This run uses the ASAP7 PDK with modified .lib files. The gates' delay, capacitance and power values were changed, so the results differ from those of the original ASAP7. The other PDK files (.lef, .gds, wire RC) are unchanged.

`config.mk`:
```
export PLATFORM = asap7
export DESIGN_NAME = dir_seq_arbiter_flat
export DESIGN_NICKNAME = d
export VERILOG_FILES = /design/src/rtl/dir_seq_arbiter_if.sv /design/src/rtl/dir_seq_arbiter.sv /design/src/flat_wrapper.sv
export SDC_FILE = /design/constraint.sdc
export NUM_CORES = 1
export LEC_CHECK = 0
export BUFFER_PORTS_ARGS = -buffer_cell BUFx2_ASAP7_75t_R
export CAP_MARGIN = 20
export CORE_ASPECT_RATIO = 0.75
export CORE_UTILIZATION = 45
export CORNER = TC
export CTS_CLUSTER_SIZE = 24
export DETAILED_ROUTE_END_ITERATION = 8
export PLACE_DENSITY = 0.66
export SETUP_SLACK_MARGIN = 2.0
export SYNTH_ARGS = -nofsm -noshare
export SYNTH_HDL_FRONTEND = slang
export SYNTH_SLANG_ARGS = --single-unit
export TC_NLDM_LIB_FILES = /design/modified/asap7sc7p5t_AO_RVT_TT_nldm_211120.lib /design/modified/asap7sc7p5t_INVBUF_RVT_TT_nldm_220122.lib /design/modified/asap7sc7p5t_OA_RVT_TT_nldm_211120.lib /design/modified/asap7sc7p5t_SIMPLE_RVT_TT_nldm_211120.lib /design/modified/asap7sc7p5t_SEQ_RVT_TT_nldm_220123.lib
```
`constraint.sdc`:
```
# times in ps, capacitances in fF
create_clock -name clk -period 730 [get_ports clk]
set_input_delay 109.5 -clock clk [delete_from_list [all_inputs] [get_ports clk]]
set_output_delay 109.5 -clock clk [all_outputs]
set_load 1 [all_outputs]
```
`src/rtl/dir_seq_arbiter_if.sv`:
```
// Handshake and status bundle between the MFK request side and the direction arbiter.
interface dir_seq_arbiter_if;
    logic       frame_req;
    logic       clr_req;
    logic       tx_done;
    logic       dir_RX;
    logic       dir_TX;
    logic       addr_ena;
    logic       busy;
    logic [2:0] state;
    logic [7:0] drop_cnt;
    logic       wd_err;

    modport master (
        output frame_req, clr_req, tx_done,
        input  dir_RX, dir_TX, addr_ena, busy, state, drop_cnt, wd_err
    );

    modport slave (
        input  frame_req, clr_req, tx_done,
        output dir_RX, dir_TX, addr_ena, busy, state, drop_cnt, wd_err
    );
endinterface

```
`src/rtl/dir_seq_arbiter.sv`:
```
// Line direction sequencer: phases receiver/transmitter enables around one response frame,
// with a one-deep request queue, abort on clr_req and a watchdog on the transmit wait.
module dir_seq_arbiter #(
    parameter int T_RX   = 1000,
    parameter int T_TX   = 500,
    parameter int T_ADDR = 500,
    parameter int T_REL  = 500,
    parameter int T_WD   = 4000
) (
    input  logic                  clk,
    input  logic                  RESET,
    dir_seq_arbiter_if.slave      bus
);

    typedef enum logic [2:0] {
        IDLE    = 3'd0,
        RX_SW   = 3'd1,
        TX_SW   = 3'd2,
        ADDR    = 3'd3,
        WAIT_TX = 3'd4,
        REL_TX  = 3'd5,
        REL_RX  = 3'd6
    } state_t;

    localparam logic [11:0] RX_LAST   = 12'(T_RX - 1);
    localparam logic [11:0] TX_LAST   = 12'(T_TX - 1);
    localparam logic [11:0] ADDR_LAST = 12'(T_ADDR - 1);
    localparam logic [11:0] REL_LAST  = 12'(T_REL - 1);
    localparam logic [11:0] WD_LAST   = 12'(T_WD - 1);

    function automatic logic [7:0] sat_inc(input logic [7:0] v);
        sat_inc = (v == 8'hFF) ? 8'hFF : v + 8'd1;
    endfunction

    logic [2:0]  state_r;
    logic [2:0]  state_nxt_s;
    logic [11:0] cnt_r;
    logic        pending_r;
    logic        pending_nxt_s;
    logic [7:0]  drop_r;
    logic [7:0]  drop_nxt_s;
    logic        dir_rx_r;
    logic        dir_rx_nxt_s;
    logic        dir_tx_r;
    logic        dir_tx_nxt_s;
    logic        addr_ena_r;
    logic        addr_ena_nxt_s;
    logic        busy_r;
    logic        wd_err_r;
    logic        wd_fire_s;

    // State, phase counter, queue and registered outputs
    always_ff @(posedge clk) begin
        if (RESET) begin
            state_r    <= IDLE;
            cnt_r      <= 12'd0;
            pending_r  <= 1'b0;
            drop_r     <= 8'd0;
            dir_rx_r   <= 1'b0;
            dir_tx_r   <= 1'b0;
            addr_ena_r <= 1'b0;
            busy_r     <= 1'b0;
            wd_err_r   <= 1'b0;
        end else begin
            state_r    <= state_nxt_s;
            cnt_r      <= (state_nxt_s != state_r) ? 12'd0 : cnt_r + 12'd1;
            pending_r  <= pending_nxt_s;
            drop_r     <= drop_nxt_s;
            dir_rx_r   <= dir_rx_nxt_s;
            dir_tx_r   <= dir_tx_nxt_s;
            addr_ena_r <= addr_ena_nxt_s;
            busy_r     <= (state_nxt_s != IDLE);
            wd_err_r   <= wd_fire_s;
        end
    end

    // Next-state selection; clr_req outranks the phase timers in the switching states
    always_comb begin
        state_nxt_s = state_r;
        wd_fire_s   = 1'b0;
        case (state_r)
            IDLE: begin
                if (bus.frame_req || pending_r) state_nxt_s = RX_SW;
                else                            state_nxt_s = IDLE;
            end
            RX_SW: begin
                if (bus.clr_req)           state_nxt_s = REL_TX;
                else if (cnt_r == RX_LAST) state_nxt_s = TX_SW;
                else                       state_nxt_s = RX_SW;
            end
            TX_SW: begin
                if (bus.clr_req)           state_nxt_s = REL_TX;
                else if (cnt_r == TX_LAST) state_nxt_s = ADDR;
                else                       state_nxt_s = TX_SW;
            end
            ADDR: begin
                if (bus.clr_req)             state_nxt_s = REL_TX;
                else if (cnt_r == ADDR_LAST) state_nxt_s = WAIT_TX;
                else                         state_nxt_s = ADDR;
            end
            WAIT_TX: begin
                if (bus.tx_done || bus.clr_req) begin
                    state_nxt_s = REL_TX;
                end else if (cnt_r == WD_LAST) begin
                    state_nxt_s = REL_TX;
                    wd_fire_s   = 1'b1;
                end else begin
                    state_nxt_s = WAIT_TX;
                end
            end
            REL_TX: begin
                if (cnt_r == REL_LAST) state_nxt_s = REL_RX;
                else                   state_nxt_s = REL_TX;
            end
            REL_RX:  state_nxt_s = IDLE;
            default: state_nxt_s = IDLE;
        endcase
    end

    // Output and queue updates keyed on the state being entered
    always_comb begin
        dir_rx_nxt_s   = dir_rx_r;
        dir_tx_nxt_s   = dir_tx_r;
        addr_ena_nxt_s = addr_ena_r;
        pending_nxt_s  = pending_r;
        drop_nxt_s     = drop_r;

        if (state_nxt_s != state_r) begin
            case (state_nxt_s)
                TX_SW: dir_rx_nxt_s = 1'b1;
                ADDR: begin
                    dir_tx_nxt_s   = 1'b1;
                    addr_ena_nxt_s = 1'b1;
                end
                WAIT_TX: addr_ena_nxt_s = 1'b0;
                REL_TX: begin
                    dir_tx_nxt_s   = 1'b0;
                    addr_ena_nxt_s = 1'b0;
                end
                REL_RX: dir_rx_nxt_s = 1'b0;
                IDLE: begin
                    dir_rx_nxt_s   = 1'b0;
                    dir_tx_nxt_s   = 1'b0;
                    addr_ena_nxt_s = 1'b0;
                end
                default: dir_rx_nxt_s = dir_rx_r;
            endcase
        end else begin
            dir_rx_nxt_s = dir_rx_r;
        end

        // A request seen while one is already queued is counted as dropped
        if (state_r == IDLE) begin
            pending_nxt_s = 1'b0;
            if (bus.frame_req && pending_r) drop_nxt_s = sat_inc(drop_r);
            else                            drop_nxt_s = drop_r;
        end else if (bus.frame_req) begin
            if (pending_r) drop_nxt_s    = sat_inc(drop_r);
            else           pending_nxt_s = 1'b1;
        end else begin
            pending_nxt_s = pending_r;
        end
    end

    assign bus.state    = state_r;
    assign bus.dir_RX   = dir_rx_r;
    assign bus.dir_TX   = dir_tx_r;
    assign bus.addr_ena = addr_ena_r;
    assign bus.busy     = busy_r;
    assign bus.wd_err   = wd_err_r;
    assign bus.drop_cnt = drop_r;

endmodule
```
`src/flat_wrapper.sv`:
```
// flat-port wrapper written by rule: the top's interface ports become plain ports
module dir_seq_arbiter_flat 
#(
    parameter int T_RX   = 1000,
    parameter int T_TX   = 500,
    parameter int T_ADDR = 500,
    parameter int T_REL  = 500,
    parameter int T_WD   = 4000
)
  (clk, RESET, bus_frame_req, bus_clr_req, bus_tx_done, bus_dir_RX, bus_dir_TX, bus_addr_ena, bus_busy, bus_state, bus_drop_cnt, bus_wd_err);
  dir_seq_arbiter_if bus_i ();
  input  logic clk;
  input  logic RESET;
  input wire logic [$bits(bus_i.frame_req)-1:0] bus_frame_req;
  input wire logic [$bits(bus_i.clr_req)-1:0] bus_clr_req;
  input wire logic [$bits(bus_i.tx_done)-1:0] bus_tx_done;
  output wire logic [$bits(bus_i.dir_RX)-1:0] bus_dir_RX;
  output wire logic [$bits(bus_i.dir_TX)-1:0] bus_dir_TX;
  output wire logic [$bits(bus_i.addr_ena)-1:0] bus_addr_ena;
  output wire logic [$bits(bus_i.busy)-1:0] bus_busy;
  output wire logic [$bits(bus_i.state)-1:0] bus_state;
  output wire logic [$bits(bus_i.drop_cnt)-1:0] bus_drop_cnt;
  output wire logic [$bits(bus_i.wd_err)-1:0] bus_wd_err;
  assign bus_i.frame_req = bus_frame_req;
  assign bus_i.clr_req = bus_clr_req;
  assign bus_i.tx_done = bus_tx_done;
  assign bus_dir_RX = bus_i.dir_RX;
  assign bus_dir_TX = bus_i.dir_TX;
  assign bus_addr_ena = bus_i.addr_ena;
  assign bus_busy = bus_i.busy;
  assign bus_state = bus_i.state;
  assign bus_drop_cnt = bus_i.drop_cnt;
  assign bus_wd_err = bus_i.wd_err;
  dir_seq_arbiter #(.T_RX(T_RX), .T_TX(T_TX), .T_ADDR(T_ADDR), .T_REL(T_REL), .T_WD(T_WD)) u_core (.clk(clk), .RESET(RESET), .bus(bus_i));
endmodule
```
`asap7_excerpts/config.mk`:
```
# From asap7/config.mk (excerpt)
# The design's config.mk overrides what is set with ?=.
export DONT_USE_CELLS          = *x1p*_ASAP7* *xp*_ASAP7*
export DONT_USE_CELLS          += SDF* ICG*
export IO_PLACER_H             ?= M4
export IO_PLACER_V             ?= M5
export MIN_ROUTING_LAYER       ?= M2
export MIN_CLK_ROUTING_LAYER   ?= M4
export MAX_ROUTING_LAYER       ?= M7
```
`asap7_excerpts/tech.lef`:
```
# From asap7/lef/asap7_tech_1x_201209.lef (excerpt)
LAYER M2
  TYPE ROUTING ;
  DIRECTION HORIZONTAL ;
  WIDTH 0.018 ;
  PITCH 0.045 0.036 ;
END M2
LAYER M3
  TYPE ROUTING ;
  DIRECTION VERTICAL ;
  PITCH 0.036 ;
  WIDTH 0.018 ;
END M3
LAYER M4
  TYPE ROUTING ;
  DIRECTION HORIZONTAL ;
  PITCH 0.048 ;
  WIDTH 0.024 ;
END M4
LAYER M5
  TYPE ROUTING ;
  DIRECTION VERTICAL ;
  PITCH 0.048 ;
  WIDTH 0.024 ;
END M5
LAYER M6
  TYPE ROUTING ;
  DIRECTION HORIZONTAL ;
  PITCH 0.064 ;
  WIDTH 0.032 ;
END M6
LAYER M7
  TYPE ROUTING ;
  DIRECTION VERTICAL ;
  PITCH 0.064 ;
  WIDTH 0.032 ;
  TYPE ROUTING ;
  DIRECTION VERTICAL ;
END M7
# From asap7/lef/asap7sc7p5t_28_R_1x_220121a.lef (excerpt)
SITE asap7sc7p5t
  CLASS CORE ;
  SIZE 0.054 BY 0.270 ;
END asap7sc7p5t
```
`asap7_excerpts/setRC.tcl`:
```
# From asap7/setRC.tcl (excerpt)
# Resistance in kohm and capacitance in fF, per um of wire. Final timing uses extracted values instead.
set_layer_rc -layer M2 -resistance 4.62311E-02 -capacitance 1.84542E-01
set_layer_rc -layer M3 -resistance 3.63251E-02 -capacitance 1.53955E-01
set_layer_rc -layer M4 -resistance 2.03083E-02 -capacitance 1.89434E-01
set_layer_rc -layer M5 -resistance 1.93005E-02 -capacitance 1.71593E-01
set_layer_rc -layer M6 -resistance 1.18619E-02 -capacitance 1.76146E-01
set_layer_rc -layer M7 -resistance 1.25311E-02 -capacitance 1.47030E-01
set_wire_rc -signal -resistance 3.23151E-02 -capacitance 1.73323E-01
set_wire_rc -clock -resistance 5.13971E-02 -capacitance 1.44549E-01
```
`asap7_excerpts/modified/cells.lib`:
```
/* modified .lib: these are not the original PDK's values */
/* Excerpt of the modified library that the flow read. It holds, for a selection of cell families,
   the type with the most total area after synthesis of the first run. Some cells of the worst setup
   path after layout of the first run are included. Some of that path's arcs have their delay table,
   with only the index points near the path's slews and loads. Where several tables fit an arc's
   edges, the slowest sets its delay; tables that set no delay on this path are left out. Further
   tables are examples, with their first few index points only. Units and nominal conditions, the
   same in each file, are given once. Everything else is left out. */
/* /design/modified/asap7sc7p5t_AO_RVT_TT_nldm_211120.lib (modified) */
library (asap7sc7p5t_AO_RVT_TT_nldm_211120) {
  delay_model : table_lookup;
  capacitive_load_unit (1,ff);
  leakage_power_unit : "1pW";
  time_unit : "1ps";
  voltage_unit : "1V";
  nom_voltage : 0.7;
  lu_table_template (delay_template_7x7_x1) {
    variable_1 : input_net_transition;
    variable_2 : total_output_net_capacitance;
  }
  cell (AO221x2_ASAP7_75t_R) {
    area : 0.16038;
    pin (Y) {
      direction : output;
      function : "(A1 * A2) + (B1 * B2) + (C)";
      timing () {
        related_pin : "C";
        timing_sense : positive_unate;
        timing_type : combinational;
        when : "(A1 * !A2 * !B1 * !B2)";
        cell_rise (delay_template_7x7_x1) {
          index_1 ("40, 80, 160");
          index_2 ("1.44, 2.88");
          values ( \
            "47.4689, 52.6964", \
            "60.793, 66.2995", \
            "78.9511, 84.8809" \
          );
        }
      }
    }
    pin (A1) {
      direction : input;
      capacitance : 0.523199;
    }
    pin (A2) {
      direction : input;
      capacitance : 0.485219;
    }
    pin (B1) {
      direction : input;
      capacitance : 0.57449;
    }
    pin (B2) {
      direction : input;
      capacitance : 0.538035;
    }
    pin (C) {
      direction : input;
      capacitance : 0.534224;
    }
  }
  cell (AOI21x1_ASAP7_75t_R) {
    area : 0.11664;
    leakage_power () {
      value : 159.968;
    }
    pin (Y) {
      direction : output;
      function : "(!A1 * !B) + (!A2 * !B)";
    }
    pin (A1) {
      direction : input;
      capacitance : 1.2349;
    }
    pin (A2) {
      direction : input;
      capacitance : 1.06925;
    }
    pin (B) {
      direction : input;
      capacitance : 1.25915;
    }
  }
}
/* /design/modified/asap7sc7p5t_INVBUF_RVT_TT_nldm_220122.lib (modified) */
library (asap7sc7p5t_INVBUF_RVT_TT_nldm_211120) {
  lu_table_template (delay_template_7x7_x1) {
    variable_1 : input_net_transition;
    variable_2 : total_output_net_capacitance;
  }
  power_lut_template (power_template_7x7_x1) {
    variable_1 : input_transition_time;
    variable_2 : total_output_net_capacitance;
  }
  cell (BUFx5_ASAP7_75t_R) {
    area : 0.11664;
    leakage_power () {
      value : 217.937;
    }
    pin (Y) {
      direction : output;
      function : "A";
      timing () {
        related_pin : "A";
        timing_sense : positive_unate;
        timing_type : combinational;
        cell_rise (delay_template_7x7_x1) {
          index_1 ("5, 10");
          index_2 ("2.88, 5.76");
          values ( \
            "24.5142, 28.2461", \
            "26.5341, 30.2718" \
          );
        }
      }
    }
    pin (A) {
      direction : input;
      capacitance : 0.875418;
    }
  }
  cell (INVx1_ASAP7_75t_R) {
    area : 0.04374;
    leakage_power () {
      value : 37.3459;
    }
    pin (Y) {
      direction : output;
      function : "!A";
      timing () {
        related_pin : "A";
        timing_sense : negative_unate;
        timing_type : combinational;
        cell_rise (delay_template_7x7_x1) {
          index_1 ("80, 160, 320");
          index_2 ("0.72, 1.44");
          values ( \
            "38.7942, 51.7469", \
            "52.56, 70.4806", \
            "71.4696, 95.7584" \
          );
        }
      }
      internal_power () {
        related_pin : "A";
        rise_power (power_template_7x7_x1) {
          index_1 ("5, 10");
          index_2 ("0.72, 1.44, 2.88");
          values ( \
            "0.138597, 0.142223, 0.144673", \
            "0.13251, 0.135931, 0.136979" \
          );
        }
      }
    }
    pin (A) {
      direction : input;
      capacitance : 0.8617;
    }
  }
}
/* /design/modified/asap7sc7p5t_OA_RVT_TT_nldm_211120.lib (modified) */
library (asap7sc7p5t_OA_RVT_TT_nldm_211120) {
  lu_table_template (delay_template_7x7_x1) {
    variable_1 : input_net_transition;
    variable_2 : total_output_net_capacitance;
  }
  cell (OA211x2_ASAP7_75t_R) {
    area : 0.11664;
    leakage_power () {
      value : 126.757;
    }
    pin (Y) {
      direction : output;
      function : "(A1 * B * C) + (A2 * B * C)";
      timing () {
        related_pin : "A1";
        timing_sense : positive_unate;
        timing_type : combinational;
        cell_rise (delay_template_7x7_x1) {
          index_1 ("5, 10");
          index_2 ("1.44, 2.88");
          values ( \
            "29.1751, 33.8182", \
            "30.7377, 35.3866" \
          );
        }
      }
    }
    pin (A1) {
      direction : input;
      capacitance : 0.639401;
    }
    pin (A2) {
      direction : input;
      capacitance : 0.677149;
    }
    pin (B) {
      direction : input;
      capacitance : 0.515894;
    }
    pin (C) {
      direction : input;
      capacitance : 0.529835;
    }
  }
}
/* /design/modified/asap7sc7p5t_SIMPLE_RVT_TT_nldm_211120.lib (modified) */
library (asap7sc7p5t_SIMPLE_RVT_TT_nldm_211120) {
  lu_table_template (delay_template_7x7_x1) {
    variable_1 : input_net_transition;
    variable_2 : total_output_net_capacitance;
  }
  power_lut_template (power_template_7x7_x1) {
    variable_1 : input_transition_time;
    variable_2 : total_output_net_capacitance;
  }
  cell (AND3x1_ASAP7_75t_R) {
    area : 0.08748;
    leakage_power () {
      value : 107.813;
    }
    pin (Y) {
      direction : output;
      function : "(A * B * C)";
      internal_power () {
        related_pin : "C";
        rise_power (power_template_7x7_x1) {
          index_1 ("5, 10, 20");
          index_2 ("0.72, 1.44");
          values ( \
            "0.11538, 0.120413", \
            "0.111586, 0.116388", \
            "0.105992, 0.110349" \
          );
        }
      }
    }
    pin (A) {
      direction : input;
      capacitance : 0.802067;
    }
    pin (B) {
      direction : input;
      capacitance : 0.7521;
    }
    pin (C) {
      direction : input;
      capacitance : 0.751114;
    }
  }
  cell (AND5x1_ASAP7_75t_R) {
    area : 0.11664;
    pin (Y) {
      direction : output;
      function : "(A * B * C * D * E)";
      timing () {
        related_pin : "D";
        timing_sense : positive_unate;
        timing_type : combinational;
        cell_rise (delay_template_7x7_x1) {
          index_1 ("20, 40, 80, 160");
          index_2 ("5.76, 11.52");
          values ( \
            "123.564, 169.704", \
            "129.595, 175.73", \
            "139.332, 185.748", \
            "153.821, 200.488" \
          );
        }
      }
    }
    pin (A) {
      direction : input;
      capacitance : 0.701017;
    }
    pin (B) {
      direction : input;
      capacitance : 0.63602;
    }
    pin (C) {
      direction : input;
      capacitance : 0.634758;
    }
    pin (D) {
      direction : input;
      capacitance : 0.636715;
    }
    pin (E) {
      direction : input;
      capacitance : 0.686833;
    }
  }
  cell (NAND2x1_ASAP7_75t_R) {
    area : 0.08748;
    leakage_power () {
      value : 135.029;
    }
    pin (Y) {
      direction : output;
      function : "(!A) + (!B)";
      timing () {
        related_pin : "A";
        timing_sense : negative_unate;
        timing_type : combinational;
        cell_rise (delay_template_7x7_x1) {
          index_1 ("5, 10");
          index_2 ("0.72, 1.44, 2.88");
          values ( \
            "21.0655, 27.0828, 38.8193", \
            "24.5478, 30.7626, 42.4599" \
          );
        }
      }
    }
    pin (A) {
      direction : input;
      capacitance : 1.11891;
    }
    pin (B) {
      direction : input;
      capacitance : 1.11907;
    }
  }
  cell (NOR3x1_ASAP7_75t_R) {
    area : 0.16038;
    leakage_power () {
      value : 70.2645;
    }
    pin (Y) {
      direction : output;
      function : "(!A * !B * !C)";
      timing () {
        related_pin : "A";
        timing_sense : negative_unate;
        timing_type : combinational;
        cell_rise (delay_template_7x7_x1) {
          index_1 ("5, 10, 20");
          index_2 ("0.72, 1.44, 2.88");
          values ( \
            "13.3785, 17.7406, 26.2139", \
            "15.3447, 19.8278, 28.2382", \
            "18.8441, 23.9996, 32.4459" \
          );
        }
      }
    }
    pin (A) {
      direction : input;
      capacitance : 1.90797;
    }
    pin (B) {
      direction : input;
      capacitance : 1.8534;
    }
    pin (C) {
      direction : input;
      capacitance : 1.79104;
    }
  }
  cell (OR3x1_ASAP7_75t_R) {
    area : 0.08748;
    leakage_power () {
      value : 74.0899;
    }
    pin (Y) {
      direction : output;
      function : "(A) + (B) + (C)";
    }
    pin (A) {
      direction : input;
      capacitance : 0.839943;
    }
    pin (B) {
      direction : input;
      capacitance : 0.785348;
    }
    pin (C) {
      direction : input;
      capacitance : 0.785754;
    }
  }
  cell (OR3x2_ASAP7_75t_R) {
    area : 0.10206;
    pin (Y) {
      direction : output;
      function : "(A) + (B) + (C)";
      timing () {
        related_pin : "C";
        timing_sense : positive_unate;
        timing_type : combinational;
        cell_rise (delay_template_7x7_x1) {
          index_1 ("20, 40");
          index_2 ("5.76, 11.52");
          values ( \
            "58.7575, 80.891", \
            "69.2982, 91.4181" \
          );
        }
      }
    }
    pin (A) {
      direction : input;
      capacitance : 0.839873;
    }
    pin (B) {
      direction : input;
      capacitance : 0.782579;
    }
    pin (C) {
      direction : input;
      capacitance : 0.824267;
    }
  }
  cell (OR5x1_ASAP7_75t_R) {
    area : 0.11664;
    pin (Y) {
      direction : output;
      function : "(A) + (B) + (C) + (D) + (E)";
      timing () {
        related_pin : "A";
        timing_sense : positive_unate;
        timing_type : combinational;
        cell_fall (delay_template_7x7_x1) {
          index_1 ("80, 160, 320");
          index_2 ("2.88, 5.76");
          values ( \
            "126.269, 149.308", \
            "151.755, 174.871", \
            "189.043, 212.466" \
          );
        }
      }
    }
    pin (A) {
      direction : input;
      capacitance : 0.733659;
    }
    pin (B) {
      direction : input;
      capacitance : 0.666927;
    }
    pin (C) {
      direction : input;
      capacitance : 0.664569;
    }
    pin (D) {
      direction : input;
      capacitance : 0.665463;
    }
    pin (E) {
      direction : input;
      capacitance : 0.71844;
    }
  }
  cell (XNOR2x2_ASAP7_75t_R) {
    area : 0.16038;
    leakage_power () {
      value : 314.594;
    }
    pin (Y) {
      direction : output;
      function : "(A * B) + (!A * !B)";
      timing () {
        related_pin : "A";
        timing_sense : positive_unate;
        timing_type : combinational;
        when : "B";
        cell_rise (delay_template_7x7_x1) {
          index_1 ("5, 10, 20");
          index_2 ("1.44, 2.88");
          values ( \
            "29.7177, 34.733", \
            "31.2845, 36.2992", \
            "34.3354, 39.3334" \
          );
        }
      }
    }
    pin (A) {
      direction : input;
      capacitance : 1.18664;
    }
    pin (B) {
      direction : input;
      capacitance : 1.14722;
    }
  }
}
/* /design/modified/asap7sc7p5t_SEQ_RVT_TT_nldm_220123.lib (modified) */
library (asap7sc7p5t_SEQ_RVT_TT_nldm_220123) {
  lu_table_template (delay_template_7x7) {
    variable_1 : input_net_transition;
    variable_2 : total_output_net_capacitance;
  }
  power_lut_template (passive_power_template_7x1) {
    variable_1 : input_transition_time;
  }
  cell (DFFHQNx1_ASAP7_75t_R) {
    area : 0.2916;
    leakage_power () {
      value : 291.766;
    }
    pin (QN) {
      direction : output;
      function : "IQN";
      timing () {
        related_pin : "CLK";
        timing_sense : non_unate;
        timing_type : rising_edge;
        cell_fall (delay_template_7x7) {
          index_1 ("20, 40");
          index_2 ("5.76, 11.52, 23.04");
          values ( \
            "117.632, 149.407, 208.179", \
            "126.302, 158.101, 216.857" \
          );
        }
      }
    }
    pin (CLK) {
      direction : input;
      capacitance : 0.636146;
      internal_power () {
        when : "(!D * !QN)";
        fall_power (passive_power_template_7x1) {
          index_1 ("5, 10");
          values ( \
            "0.625482, 0.621741" \
          );
        }
      }
    }
    pin (D) {
      direction : input;
      capacitance : 0.748821;
    }
    ff (IQN,IQNN) {
      clocked_on : "CLK";
      next_state : "!D";
    }
  }
}
```
(results with the modified .lib)
---- Cells and area after synthesis of the first run, for the excerpt's cell types ----
instances and area
  cell type                      number  area of all instances (um^2)
  DFFHQNx1                       29      8.456
  AND3x1                         15      1.312
  INVx1                          28      1.225
  NAND2x1                        11      0.962
  OR3x1                          11      0.962
  AOI21x1                        6       0.700
  OA211x2                        5       0.583
  NOR3x1                         3       0.481
  AND5x1                         3       0.350
  OR5x1                          3       0.350
  XNOR2x2                        2       0.321
  BUFx5                          2       0.233
  AO221x2                        1       0.160
  OR3x2                          1       0.102
  types not in the excerpt (27)  69      7.611
  all cells                      189     23.809

---- Cell delays on the worst setup path of the routed design of the first run ----
Loads are pin plus wire capacitance. Wire resistance can move a delay away from a plain table lookup.
launch
  path type ............................... register -> register
  clock arrival at the launching flip-flop .. 67.7 ps
arc by arc
  cell type  arc      edge in and out  input wire delay (ps)  slew at the input (ps)  output load (fF)  arc delay (ps)
  DFFHQNx1   CLK->QN  rise->fall       0.0                    40.0                    6.04              127.6
  OR5x1      A->Y     fall->fall       0.5                    86.8                    5.46              148.6
  INVx1      A->Y     fall->rise       0.9                    98.1                    0.68              41.1
  AND5x1     D->Y     rise->rise       0.0                    47.6                    1.87              100.1
  AO221x2    C->Y     rise->rise       0.2                    54.9                    2.68              57.0
  OR3x2      C->Y     rise->rise       0.1                    30.8                    6.43              66.4
  OR4x1      B->Y     rise->rise       1.3                    63.0                    0.87              51.4
  AND4x2     C->Y     rise->rise       0.1                    23.0                    0.88              72.5
at the end point
  arrival time ............................ 735.7 ps
  data required time ...................... 775.9 ps
  slack ................................... 40.2 ps

(results with the modified .lib)
==> summary.md, run 1 <==
| Metric | Value |
|---|---|
| Num CTS Buffers | 5 |
| Worst Path Max Fanout | 7 |
| Worst skew pair latency | 68 ps |
| Synth area leaders | DFFHQNx1 36%, AND3x1 5.5%, INVx1 5.1% |
| Clk Tree Root Cell | BUFx2 |
| Global route total overflow | 0 |
| HPWL after DPL | 303 um |
| Async set-or-reset flop fraction in the synthesized netlist | 0% |
| Critical path required time | about 780 ps |
| Antenna fix cells | 0 |
| Clk buf depth | 2 |
| Initial Util | 45.8% |
| RSZ-0062 raised after global routing | no |
| FMAX | 1450 MHz |
| P per Cell Area | approximately 4500 nW/um2 |
| Tot GR Track Use | 6.00% |
| Vias in the first global route | roughly 1500 |
| Die Span Y | between 8 and 9 um |
| Routed Wire Length | 395 um |
| Critical Path End Type | flip-flop |
| R2r startpoint | u_core.cnt_r[0] |
| Hold Fails Final Rpt | 0 |
| DRT iter0 DRCs | 19 |
| Syn_nets | 194 |
| Rows | 23 |
| Netlist Area Pre-Place | approximately 24 um2 |
| Drt wl/cell | 1.51 um |
| Setup crit end | u_core.bus.dir_TX |
| Max cap viols | 0 |
| Synth area leader | DFFHQNx1 |
| Design Area, Final | 27.0 um2 |
| Hold Buf Count CTS | 0 |
| Core Region | roughly 52 um2 |
| DR pass1 iterations | 2 |
| Final ANT Viol Nets | 0 |
| CP Class | reg2reg |
| Setup_tns | 0 ps |
| Post-DP Area | approximately 26 um2 |
| Hold_sp | RESET |
| Post-Syn Instances | 189 |
| Total number of vias | 1684 |
| Top_reg_cell synth | DFFHQNx1 |
| Yosys reg bits | 29 |
| DRC | 0 |
| Postcts setup bufs | 0 |
| Synth Warn # | 1 |
| CTS tree | done |
| Worst ir drop on vdd | 0.00158 V |
| Share of cells above drive strength 1 | a little under two fifths |
| Yosys cell types | 41 |
| Resize count post-CTS | 0 |
| Setup-failing EPs final | 0 |
| Share of the synthesized area in the top cell type | a little over a third |
| FF-to-FF End | u_core.bus.dir_TX |
| Reg2reg setup slack | around 40 ps |
| Final Slew Violations | 0 |
| Period utilisation layout | between 90% and 100% |
| Die width | between 10 and 15 um |
| Period minus WS final | 690 ps |
| Vias/cell | 6.45 |
| Leakage | 25.2 nW |
| Register area share after synthesis | 35.5% |
| Fill cell count | 297 |
| Num ports | 21 |
| Routability-driven placement congestion ratio | 0.511 |
| First-pass GRT wire length | around 660 um |
| Placed cells | 254 |
| Largest net degree at the start of global routing | 13 |
| Fin util | 52.0% |
| H-tree depth | 2 |
| Area taken by multi-input logic gates | between 10 and 15 um2 |
| Clock sink total | 29 |
| Min-Delay Path Class | in2reg |
| Clock Pin Slew Worst Setup and Hold Paths | 40 ps |
| Startpoint types | flip-flop |
| Worst R2R Path Depth | 7 |
| Most frequent cells after synthesis | 29 x DFFHQNx1, 28 x INVx1, 15 x AND3x1 |
| P&R area growth vs syn | 13.5% |
| Status | finished clean |
| Port buffer count | 20 |
| Final net count | 220 |
| Most common cell in the netlist | DFFHQNx1 |
| Final Skew | 5.37 ps |
| FF+latch area | 8.46 um2 |
| WP data arrival | 736 ps |
| Crit. Startpoint | u_core.cnt_r[0] |
| Slew of the pin with the lowest slew margin | 143 ps |
| Non-Filler Instances | approximately 260 |
| Syn_area_per_cell | 0.126 um2 |
| Die area | around 86 um2 |
| Slew headroom | roughly 55% |
-- cells in the final DEF, fill, tap and decap left out, drive strengths merged --
| cell type | count |
|---|---|
| NAND3 | 2 |
| DFFHQN | 29 |
| AO31 | 1 |
| AOI211 | 3 |
| OAI21 | 2 |
| AO211 | 1 |
| AO221 | 4 |
| BUF | 30 |
| XOR2 | 1 |
| NOR3 | 3 |
| OR5 | 3 |
| OA21 | 3 |
| NOR2 | 4 |
| OA31 | 1 |
| AND2 | 13 |
| AND3 | 17 |
| OA211 | 5 |
| OR4 | 6 |
| OA221 | 1 |
| AO21 | 7 |
| AOI21 | 6 |
| NAND2 | 11 |
| AND4 | 3 |
| OR2 | 9 |
| AND5 | 3 |
| OR3 | 12 |
| INV | 33 |
| XNOR2 | 2 |
-- per-layer routing --
metal  share of wire (%)  wire [um]  global-route usage (%)
M7                     0          0                       0
M4                   7.8         31                    2.60
M6                     0          0                       0
M3                    40        157                    9.21
M2                    49        195                    15.6
M5                   2.8         11                    2.16
-- area by class of cell --
cell class / count / share of cell area [%]
sequential: 29 / 31.3
tap: 46 / 4.96
multi-input combinational: 123 / 49.1
clock buffer: 7 / 2.27
inverter: 33 / 5.99
timing repair buffer: 23 / 6.36
-- power by group --
part / switching (mW) / internal, mW
Sequential: 0.00273 / 0.0534
Clock: 0.0199 / 0.0221
Combinational: 0.0116 / 0.0117
-- cell families after synthesis --
| logic type | synth area share [%] |
|---|---|
| and+or+nand+nor | 34.9 |
| buffers and inverters | 8.70 |
| AOI/OAI and AO/OA | 18.9 |
| DFF | 35.5 |
| xor gates and xnor gates | 2.02 |
-- per-stage QoR --
| stage | hold WS [ps] | setup slack, ps | total power [mW] |
|---|---|---|---|
| finish | 73.5 | 40.2 | 0.122 |
| CTS | 72.2 | 42.6 | 0.122 |
| detailed placement | 106 | 55.6 | 0.0820 |
| floorplan | 99.7 | 77.7 | 0.0782 |
| global placement | 105 | 58.2 | 0.0819 |
| global route | 70.7 | 26.4 | 0.124 |
-- sequential cells by signal (all words and copies together), names as in the netlist --
| name | count |
|---|---|
| u_core.bus.dir_RX | 1 |
| u_core.bus.state | 3 |
| u_core.cnt_r | 12 |
| u_core.bus.dir_TX | 1 |
| u_core.pending_r | 1 |
| u_core.bus.busy | 1 |
| u_core.bus.wd_err | 1 |
| u_core.bus.drop_cnt | 8 |
| u_core.bus.addr_ena | 1 |
-- worst max-delay path, stage by stage (launching register included) --
cell      delay, ps
DFFHQNx1        128
OR5x1           149
INVx1            41
AND5x1          100
AO221x2          57
OR3x2            66
OR4x1            51
AND4x2           72
-- how the worst min path moves through the flow --
stage                                         to  cells after the start
after floorplan           u_core.bus.drop_cnt[7]                      1
after global placement    u_core.bus.drop_cnt[7]                      1
after detailed placement  u_core.bus.drop_cnt[7]                      1
after CTS                 u_core.bus.drop_cnt[1]                      2
after global routing      u_core.bus.drop_cnt[1]                      2
final                     u_core.bus.drop_cnt[7]                      2
No activity file was read; power rests on OpenSTA's default activity.
==> run 2: changes to the inputs <==
--- a/config.mk
+++ b/config.mk
@@ -5,6 +5,7 @@
 export SDC_FILE = /design/constraint.sdc
 export NUM_CORES = 1
 export LEC_CHECK = 0
+export ABC_AREA = 1
 export BUFFER_PORTS_ARGS = -buffer_cell BUFx2_ASAP7_75t_R
 export CAP_MARGIN = 20
 export CORE_ASPECT_RATIO = 0.75
@@ -12,7 +13,8 @@
 export CORNER = TC
 export CTS_CLUSTER_SIZE = 24
 export DETAILED_ROUTE_END_ITERATION = 8
-export PLACE_DENSITY = 0.66
+export HOLD_SLACK_MARGIN = 10.0
+export PLACE_DENSITY = 0.65
 export SETUP_SLACK_MARGIN = 2.0
 export SYNTH_ARGS = -nofsm -noshare
 export SYNTH_HDL_FRONTEND = slang
(results with the modified .lib)
==> run 2 against run 1 <==
Effect of this change: clock-buffer cell count increased by 1; clock power is 30% higher; clock skew up 0.79 ps.
==> summary.md, run 2 <==
| Metric | Value |
|---|---|
| CP max-delay cell | DFFHQNx1 |
| Reg with most FFs | u_core.cnt_r |
| FMAX | 1470 MHz (+1.6%) |
| Vias in the first global route | 1724 (+14%) |
| Syn_area_per_cell | 0.120 um2 (-4.6%) |
| Resize count post-CTS | 0 (unchanged) |
| Syn_nets | 231 (+19%) |
| Tot GR Track Use | 6.05% (+0.052 points) |
| Post-synthesis compound-gate area fraction | 24.3% (+5.5 points) |
| Routed Wire Length | 436 um (+10%) |
| Synth area leaders | DFFHQNx1 31%, OA21x2 9.0%, NOR2x1 8.4% |
| Synth area leader | DFFHQNx1 |
| Final Slew Violations | 0 (unchanged) |
| Cell family with most CP delay | simple AND/OR/NAND/NOR gates |
| Core Region | 57.7 um2 (+11%) |
| Critical Path End Type | flip-flop |
| Startpoint types | flip-flop |
| P per Cell Area | 4650 nW/um2 (+3.5%) |
| Setup-failing EPs final | 0 (unchanged) |
| Rows | 24 (+4.3%) |
| Die area | 95.7 um2 (+11%) |
| Share of cells above drive strength 1 | 38.6% (+1.4 points) |
| Cell Chain, Critical Path | NOR2x2, NAND2x2, NOR2x2, AO21x2, INVx3, OAI21x1, NAND2x2, OAI21x1, NOR3x2, BUFx3, OA21x2 |
| Most frequent cells after synthesis | 38 x INVx1, 29 x DFFHQNx1, 26 x NOR2x1 |
| Post-Syn Instances | 226 (+20%) |
| DR pass1 iterations | 3 (+1) |
| Drt wl/cell | 1.44 um (-4.6%) |
| Num CTS Buffers | 5 (unchanged) |
| Worst Path Max Fanout | 11 (+4) |
| Xor/xnor share of the synthesized area | 1.77% (-0.25 points) |
| Clk buf depth | 2 (unchanged) |
| Initial Util | 47.0% (+1.2 points) |
| Total number of vias | 1818 (+8.0%) |
| Clock Pin Slew Worst Setup and Hold Paths | 43 ps (+3 ps) |
| Hold Fails Final Rpt | 0 (unchanged) |
| Final Skew | 6.16 ps (+0.791 ps) |
| Yosys reg bits | 29 (unchanged) |
| Buf/Inv on CP | 2 (+1) |
| CTS tree | done |
| DRC | 0 (unchanged) |
| DRT iter0 DRCs | 18 (-1) |
| Top_reg_cell synth | DFFHQNx1 |
| Port buffer count | 20 (unchanged) |
| Hold Buf Count CTS | 0 (unchanged) |
| Slew headroom | 54.3% (-1.1 points) |
| Die width | 11.0 um (+5.5%) |
| Global route total overflow | 0 (unchanged) |
| Final ANT Viol Nets | 0 (unchanged) |
| Vias/cell | 6.02 (-6.7%) |
| Die Span Y | 8.73 um (+5.1%) |
| Min-Delay Path Class | in2reg |
| Post-synthesis adder-cell area fraction | 0% (unchanged) |
| Clock sink total | 29 (unchanged) |
| H-tree depth | 2 (unchanged) |
| Critical path required time | 783 ps (+7 ps) |
| Status | finished clean |
| Antenna fix cells | 0 (unchanged) |
| Period utilisation layout | 93.0% (-1.5 points) |
| Worst skew pair latency | 69 ps (about the same) |
| Share of the synthesized area in the top cell type | 31.1% (-4.4 points) |
| Clk Tree Root Cell | BUFx2 |
| HPWL after DPL | 355 um (+17%) |
| Routability-driven placement congestion ratio | 0.512 (+0.14%) |
| RSZ-0062 raised after global routing | no |
| Leakage | 27.6 nW (+9.4%) |
| Synth Warn # | 1 (unchanged) |
| Most common cell after layout, fill and taps aside | INVx1 |
| Register area share after synthesis | 31.1% (-4.4 points) |
| Period minus WS final | 679 ps (-10.7 ps) |
| Most frequent cells in the layout | 38 x INVx1, 29 x DFFHQNx1, 26 x NOR2x1, 26 x BUFx2, 24 x OA21x2 |
| Largest net degree at the start of global routing | 12 (-1) |
| CP Class | reg2reg |
| Setup_tns | 0 ps (unchanged) |
| Fin util | 53.3% (+1.3 points) |
| Slew of the pin with the lowest slew margin | 146 ps (+3.61 ps) |
| Postcts setup bufs | 0 (unchanged) |
| Overall power | 0.143 mW (+18%) |
| WP data arrival | 732 ps (-3 ps) |
| P&R area growth vs syn | 13.4% (about the same) |
| Yosys cell types | 32 (-22%) |
| Num ports | 21 (unchanged) |
| CP max stage delay | 131 ps (-18 ps) |
| Most common cell in the netlist | INVx1 |
| Post-synthesis simple-gate area fraction | 33.2% (-1.7 points) |
| Max reg flops | 12 (unchanged) |
| Main combinational cell family by area after synthesis | simple AND/OR/NAND/NOR gates |
| First-pass GRT wire length | 763 um (+15%) |
| Worst ir drop on vdd | 0.00168 V (+6.7%) |
| Async set-or-reset flop fraction in the synthesized netlist | 0% (unchanged) |
| Netlist Area Pre-Place | 27.1 um2 (+14%) |
| Final net count | 258 (+17%) |
| Max cap viols | 0 (unchanged) |
==> run 2: changes by cell type after synthesis, sizes merged, moves of 5 or more <==
cell	before	now
OA21	3	24
NOR2	4	33
OR2	9	0
INV	33	49
OAI21	2	10
AOI21	6	11
OR3	12	1
==> run 2: final timing paths <==
kind / start / to / slack [ps] / depth (start not counted)
worst min-delay path: bus_frame_req / u_core.pending_r / 70 / 2
worst max register to register: u_core.cnt_r[7] / u_core.cnt_r[4] / 51 / 11
worst min register to register: u_core.bus.dir_RX / u_core.bus.dir_RX / 113 / 2
worst max-delay path: u_core.cnt_r[7] / u_core.cnt_r[4] / 51 / 11
==> run 2: per-layer routing <==
layer | vias up | share of wire [%] | wire, um | GRT usage (%)
M5 | 0 | 2.8 | 12 | 1.54
M3 | 72 | 42 | 184 | 10.1
M6 | 0 | 0 | 0 | 0
M1 | 780 | - | - | -
M2 | 948 | 48 | 208 | 15.7
M7 | - | 0 | 0 | 0
M4 | 18 | 7.1 | 31 | 2.12
==> run 2: layout make-up <==
type / instances / area, um2
inverters: 49 / 2.36
clock buffers: 8 / 0.846
repair buffers: 22 / 1.63
flip-flops and latches: 29 / 8.46
fillers: 312 / 26.9
multi-input cells: 146 / 16.1
well taps: 48 / 1.40
==> run 2: per-stage QoR <==
stage	hold slack (ps)	setup WS (ps)	instances	cell area (um2)
after global placement	115	67.5	294	29.9
after detailed placement	115	58.9	294	29.9
after global routing	67.8	25.6	302	30.8
after floorplan	109	93.3	226	27.1
after CTS	69.2	52.8	302	30.8
final	70.5	50.9	302	30.8
==> run 2: report_power, final <==
part           leakage, nW  internal (mW)  switching (mW)
sequential            8.10         0.0535         0.00335
combinational         18.8         0.0139          0.0179
clock                0.726         0.0338          0.0208
total                 27.6          0.101          0.0421
==> run 2: cell families after synthesis <==
logic type | Yosys count
AOI/OAI and AO/OA | 59
xor gates and xnor gates | 3
buffers and inverters | 51
DFF | 29
and+or+nand+nor | 84
==> run 3: changes to the inputs <==
--- a/config.mk
+++ b/config.mk
@@ -9,10 +9,12 @@
 export BUFFER_PORTS_ARGS = -buffer_cell BUFx2_ASAP7_75t_R
 export CAP_MARGIN = 20
 export CORE_ASPECT_RATIO = 0.75
+export CORE_MARGIN = 1.2
 export CORE_UTILIZATION = 45
 export CORNER = TC
 export CTS_CLUSTER_SIZE = 24
 export DETAILED_ROUTE_END_ITERATION = 8
+export GPL_TIMING_DRIVEN = 0
 export HOLD_SLACK_MARGIN = 10.0
 export PLACE_DENSITY = 0.65
 export SETUP_SLACK_MARGIN = 2.0
(results with the modified .lib)
==> run 3 against run 2 <==
Effect of this change: maximum frequency is 1.6% lower; clock-buffer cell count stayed put; clock skew is 0.57 ps higher; critical endpoint is now u_core.cnt_r[3]; largest power group unchanged; die area is 8.4% higher; flip-flop and latch count stayed put; worst hold slack worse by 4.3 ps.
==> summary.md, run 3 (same netlist as run 2, synthesis figures left out) <==
| Metric | Value |
|---|---|
| Status | finished clean |
| Port buffer count | 19 (-5.0%) |
| Clock power frac | 38.2% (about the same) |
| Critical path required time | 783 ps (about the same) |
| Leakage | 27.6 nW (-0.12%) |
| Die width | 11.4 um (+3.6%) |
| Reg2reg setup slack | 40 ps (-11 ps) |
| Period minus WS final | 690 ps (+10.8 ps) |
| Clk Tree Root Cell | BUFx2 |
| Vias/cell | 6.05 (+0.55%) |
| Min-Delay Path Class | in2reg |
| FF-to-FF End | u_core.cnt_r[3] |
| Tot GR Track Use | 5.46% (-0.59 points) |
| H-tree depth | 2 (unchanged) |
| Final Slew Violations | 0 (unchanged) |
| WHS Path Cells | 2 (unchanged) |
| Most frequent cells in the layout | 38 x INVx1, 29 x DFFHQNx1, 26 x NOR2x1 |
| Initial Util | 47.0% (unchanged) |
| WP data arrival | 743 ps (+10 ps) |
| First-pass GRT wire length | 734 um (-3.8%) |
| Global route total overflow | 0 (unchanged) |
| Routability-driven placement congestion ratio | 0.557 (+8.9%) |
| Area taken by multi-input logic gates | 16.1 um2 (unchanged) |
| R2r startpoint | u_core.cnt_r[4] |
| Net Sw Frac | 29.6% (+0.21 points) |
| Num CTS Buffers | 5 (unchanged) |
| Slew headroom | 56.4% (+2.1 points) |
| Total number of vias | 1822 (+0.22%) |
| Vias in the first global route | 1668 (-3.2%) |
| FF+latch area | 8.46 um2 (unchanged) |
| Worst Path Max Fanout | 10 (-1) |
| Final ANT Viol Nets | 0 (unchanged) |
| RSZ-0062 raised after global routing | no |
| Worst ir drop on vdd | 0.00144 V (-14%) |
| Hold_sp | RESET |
| Period utilisation layout | 94.5% (+1.5 points) |
| Largest net degree at the start of global routing | 11 (-1) |
| NetSw | 0.0427 mW (+1.6%) |
| Hold Fails Final Rpt | 0 (unchanged) |
| Postcts setup bufs | 0 (unchanged) |
| Setup WS pre-CTS | 43.6 ps (-15.3 ps) |
| Die area | 104 um2 (+8.4%) |
| DRT iter0 DRCs | 26 (+8) |
| Final setup margin | 40.1 ps (-10.8 ps) |
| Drt wl/cell | 1.43 um (-1.3%) |
| Antenna fix cells | 0 (unchanged) |
| Logic gate share of total power | 22.5% (+0.3 points) |
| Clk buf depth | 2 (unchanged) |
| HPWL after DPL | 345 um (-2.7%) |
| Overall power | 0.145 mW (+0.90%) |
| P&R area growth vs syn | 13.4% (about the same) |
| FMAX | 1450 MHz (-1.6%) |
| Hold Buf Count CTS | 0 (unchanged) |
| DR pass1 iterations | 3 (unchanged) |
| Worst R2R Path Depth | 11 (unchanged) |
| Internal | 0.102 mW (+0.60%) |
| Final Skew | 6.73 ps (+0.572 ps) |
| Max reg flops | 12 (unchanged) |
| Resize count post-CTS | 0 (unchanged) |
| CP Class | reg2reg |
| P per Cell Area | 4700 nW/um2 (+0.95%) |
| Fill cell count | 327 (+4.8%) |
| Worst skew pair latency | 71 ps (+2 ps) |
| Setup-failing EPs final | 0 (unchanged) |
| Clock sink total | 29 (unchanged) |
| Max cap viols | 0 (unchanged) |
| Setup_tns | 0 ps (unchanged) |
| Routed Wire Length | 429 um (-1.6%) |
| Die Span Y | 9.13 um (+4.6%) |
| Num ports | 21 (unchanged) |
| CTS tree | done |
| Slew of the pin with the lowest slew margin | 139 ps (-6.81 ps) |
| Critical Path End Type | flip-flop |
| Clock Pin Slew Worst Setup and Hold Paths | 45 ps (+2 ps) |
| Flop pwr share | 39.3% (-0.4 points) |
| Share of cells above drive strength 1 | 38.3% (-0.24 points) |
| Reg with most FFs | u_core.cnt_r |
| Final net count | 257 (-0.39%) |
| WHS Endpoint | u_core.bus.addr_ena |
| Rows | 24 (unchanged) |
| Startpoint types | flip-flop |
| Core Region | 57.7 um2 (unchanged) |
| Most common cell after layout, fill and taps aside | INVx1 |
| DRC | 0 (unchanged) |
[run 3: cell types whose count changed in the layout (fill, tap and decap cells not counted), sizes merged]
cell  before  now
BUF       30   29
[run 3: stage by stage]
step | cell area [um2] | util (%) | std cells | hold WS, ps
2_1_floorplan | 27.1 | - | 226 | 109
3_3_place_gp | 29.9 | 51.8 | 293 | 112
3_5_place_dp | 29.9 | 51.8 | 293 | 112
4_1_cts | 30.8 | 53.3 | 301 | 63.2
5_1_grt | 30.8 | 53.3 | 301 | 62.2
6_report | 30.8 | 53.3 | 301 | 66.1
[run 3: layout make-up]
type / count / area share (%)
flip-flops and latches: 29 / 27.5
well taps: 48 / 4.55
clock buffers: 8 / 2.75
multi-input cells: 146 / 52.3
repair buffers: 19 / 4.50
inverters: 49 / 7.67
plain buffers: 2 / 0.758
[run 3: worst max path at each step]
stage	startpoint	to	slack [ps]	cells past startpoint
after floorplan	u_core.cnt_r[7]	u_core.cnt_r[3]	93	11
after global placement	u_core.cnt_r[4]	u_core.cnt_r[5]	44	11
after detailed placement	u_core.cnt_r[4]	u_core.cnt_r[7]	44	11
after CTS	u_core.cnt_r[4]	u_core.cnt_r[3]	39	11
after global routing	u_core.cnt_r[4]	u_core.cnt_r[8]	6	11
final	u_core.cnt_r[4]	u_core.cnt_r[3]	40	11
[run 3: worst max-delay path, stage by stage, from the launching register on]
cell,delay [ps]
DFFHQNx1,144
INVx2,59
NAND2x1,71
NOR3x1,48
AO21x2,64
INVx3,31
OAI21x1,37
NAND2x2,46
OAI21x1,57
NOR3x2,43
BUFx6f,39
OA21x2,29
[run 3: power by group through the flow]
stage               sequential, mW  combinational (mW)  clock, mW
floorplan                   0.0590              0.0284          0
global placement            0.0593              0.0325          0
detailed placement          0.0593              0.0325          0
CTS                         0.0569              0.0326     0.0559
global route                0.0570              0.0339     0.0572
finish                      0.0568              0.0325     0.0553
[run 3: per-layer routing]
metal	vias to the layer above	routed length, um	GRT usage [%]
M1	778	-	-
M4	19	29	2.33
M5	0	11	1.65
M2	967	202	13.9
M3	58	185	9.03
M7	-	0	0
M6	0	0	0
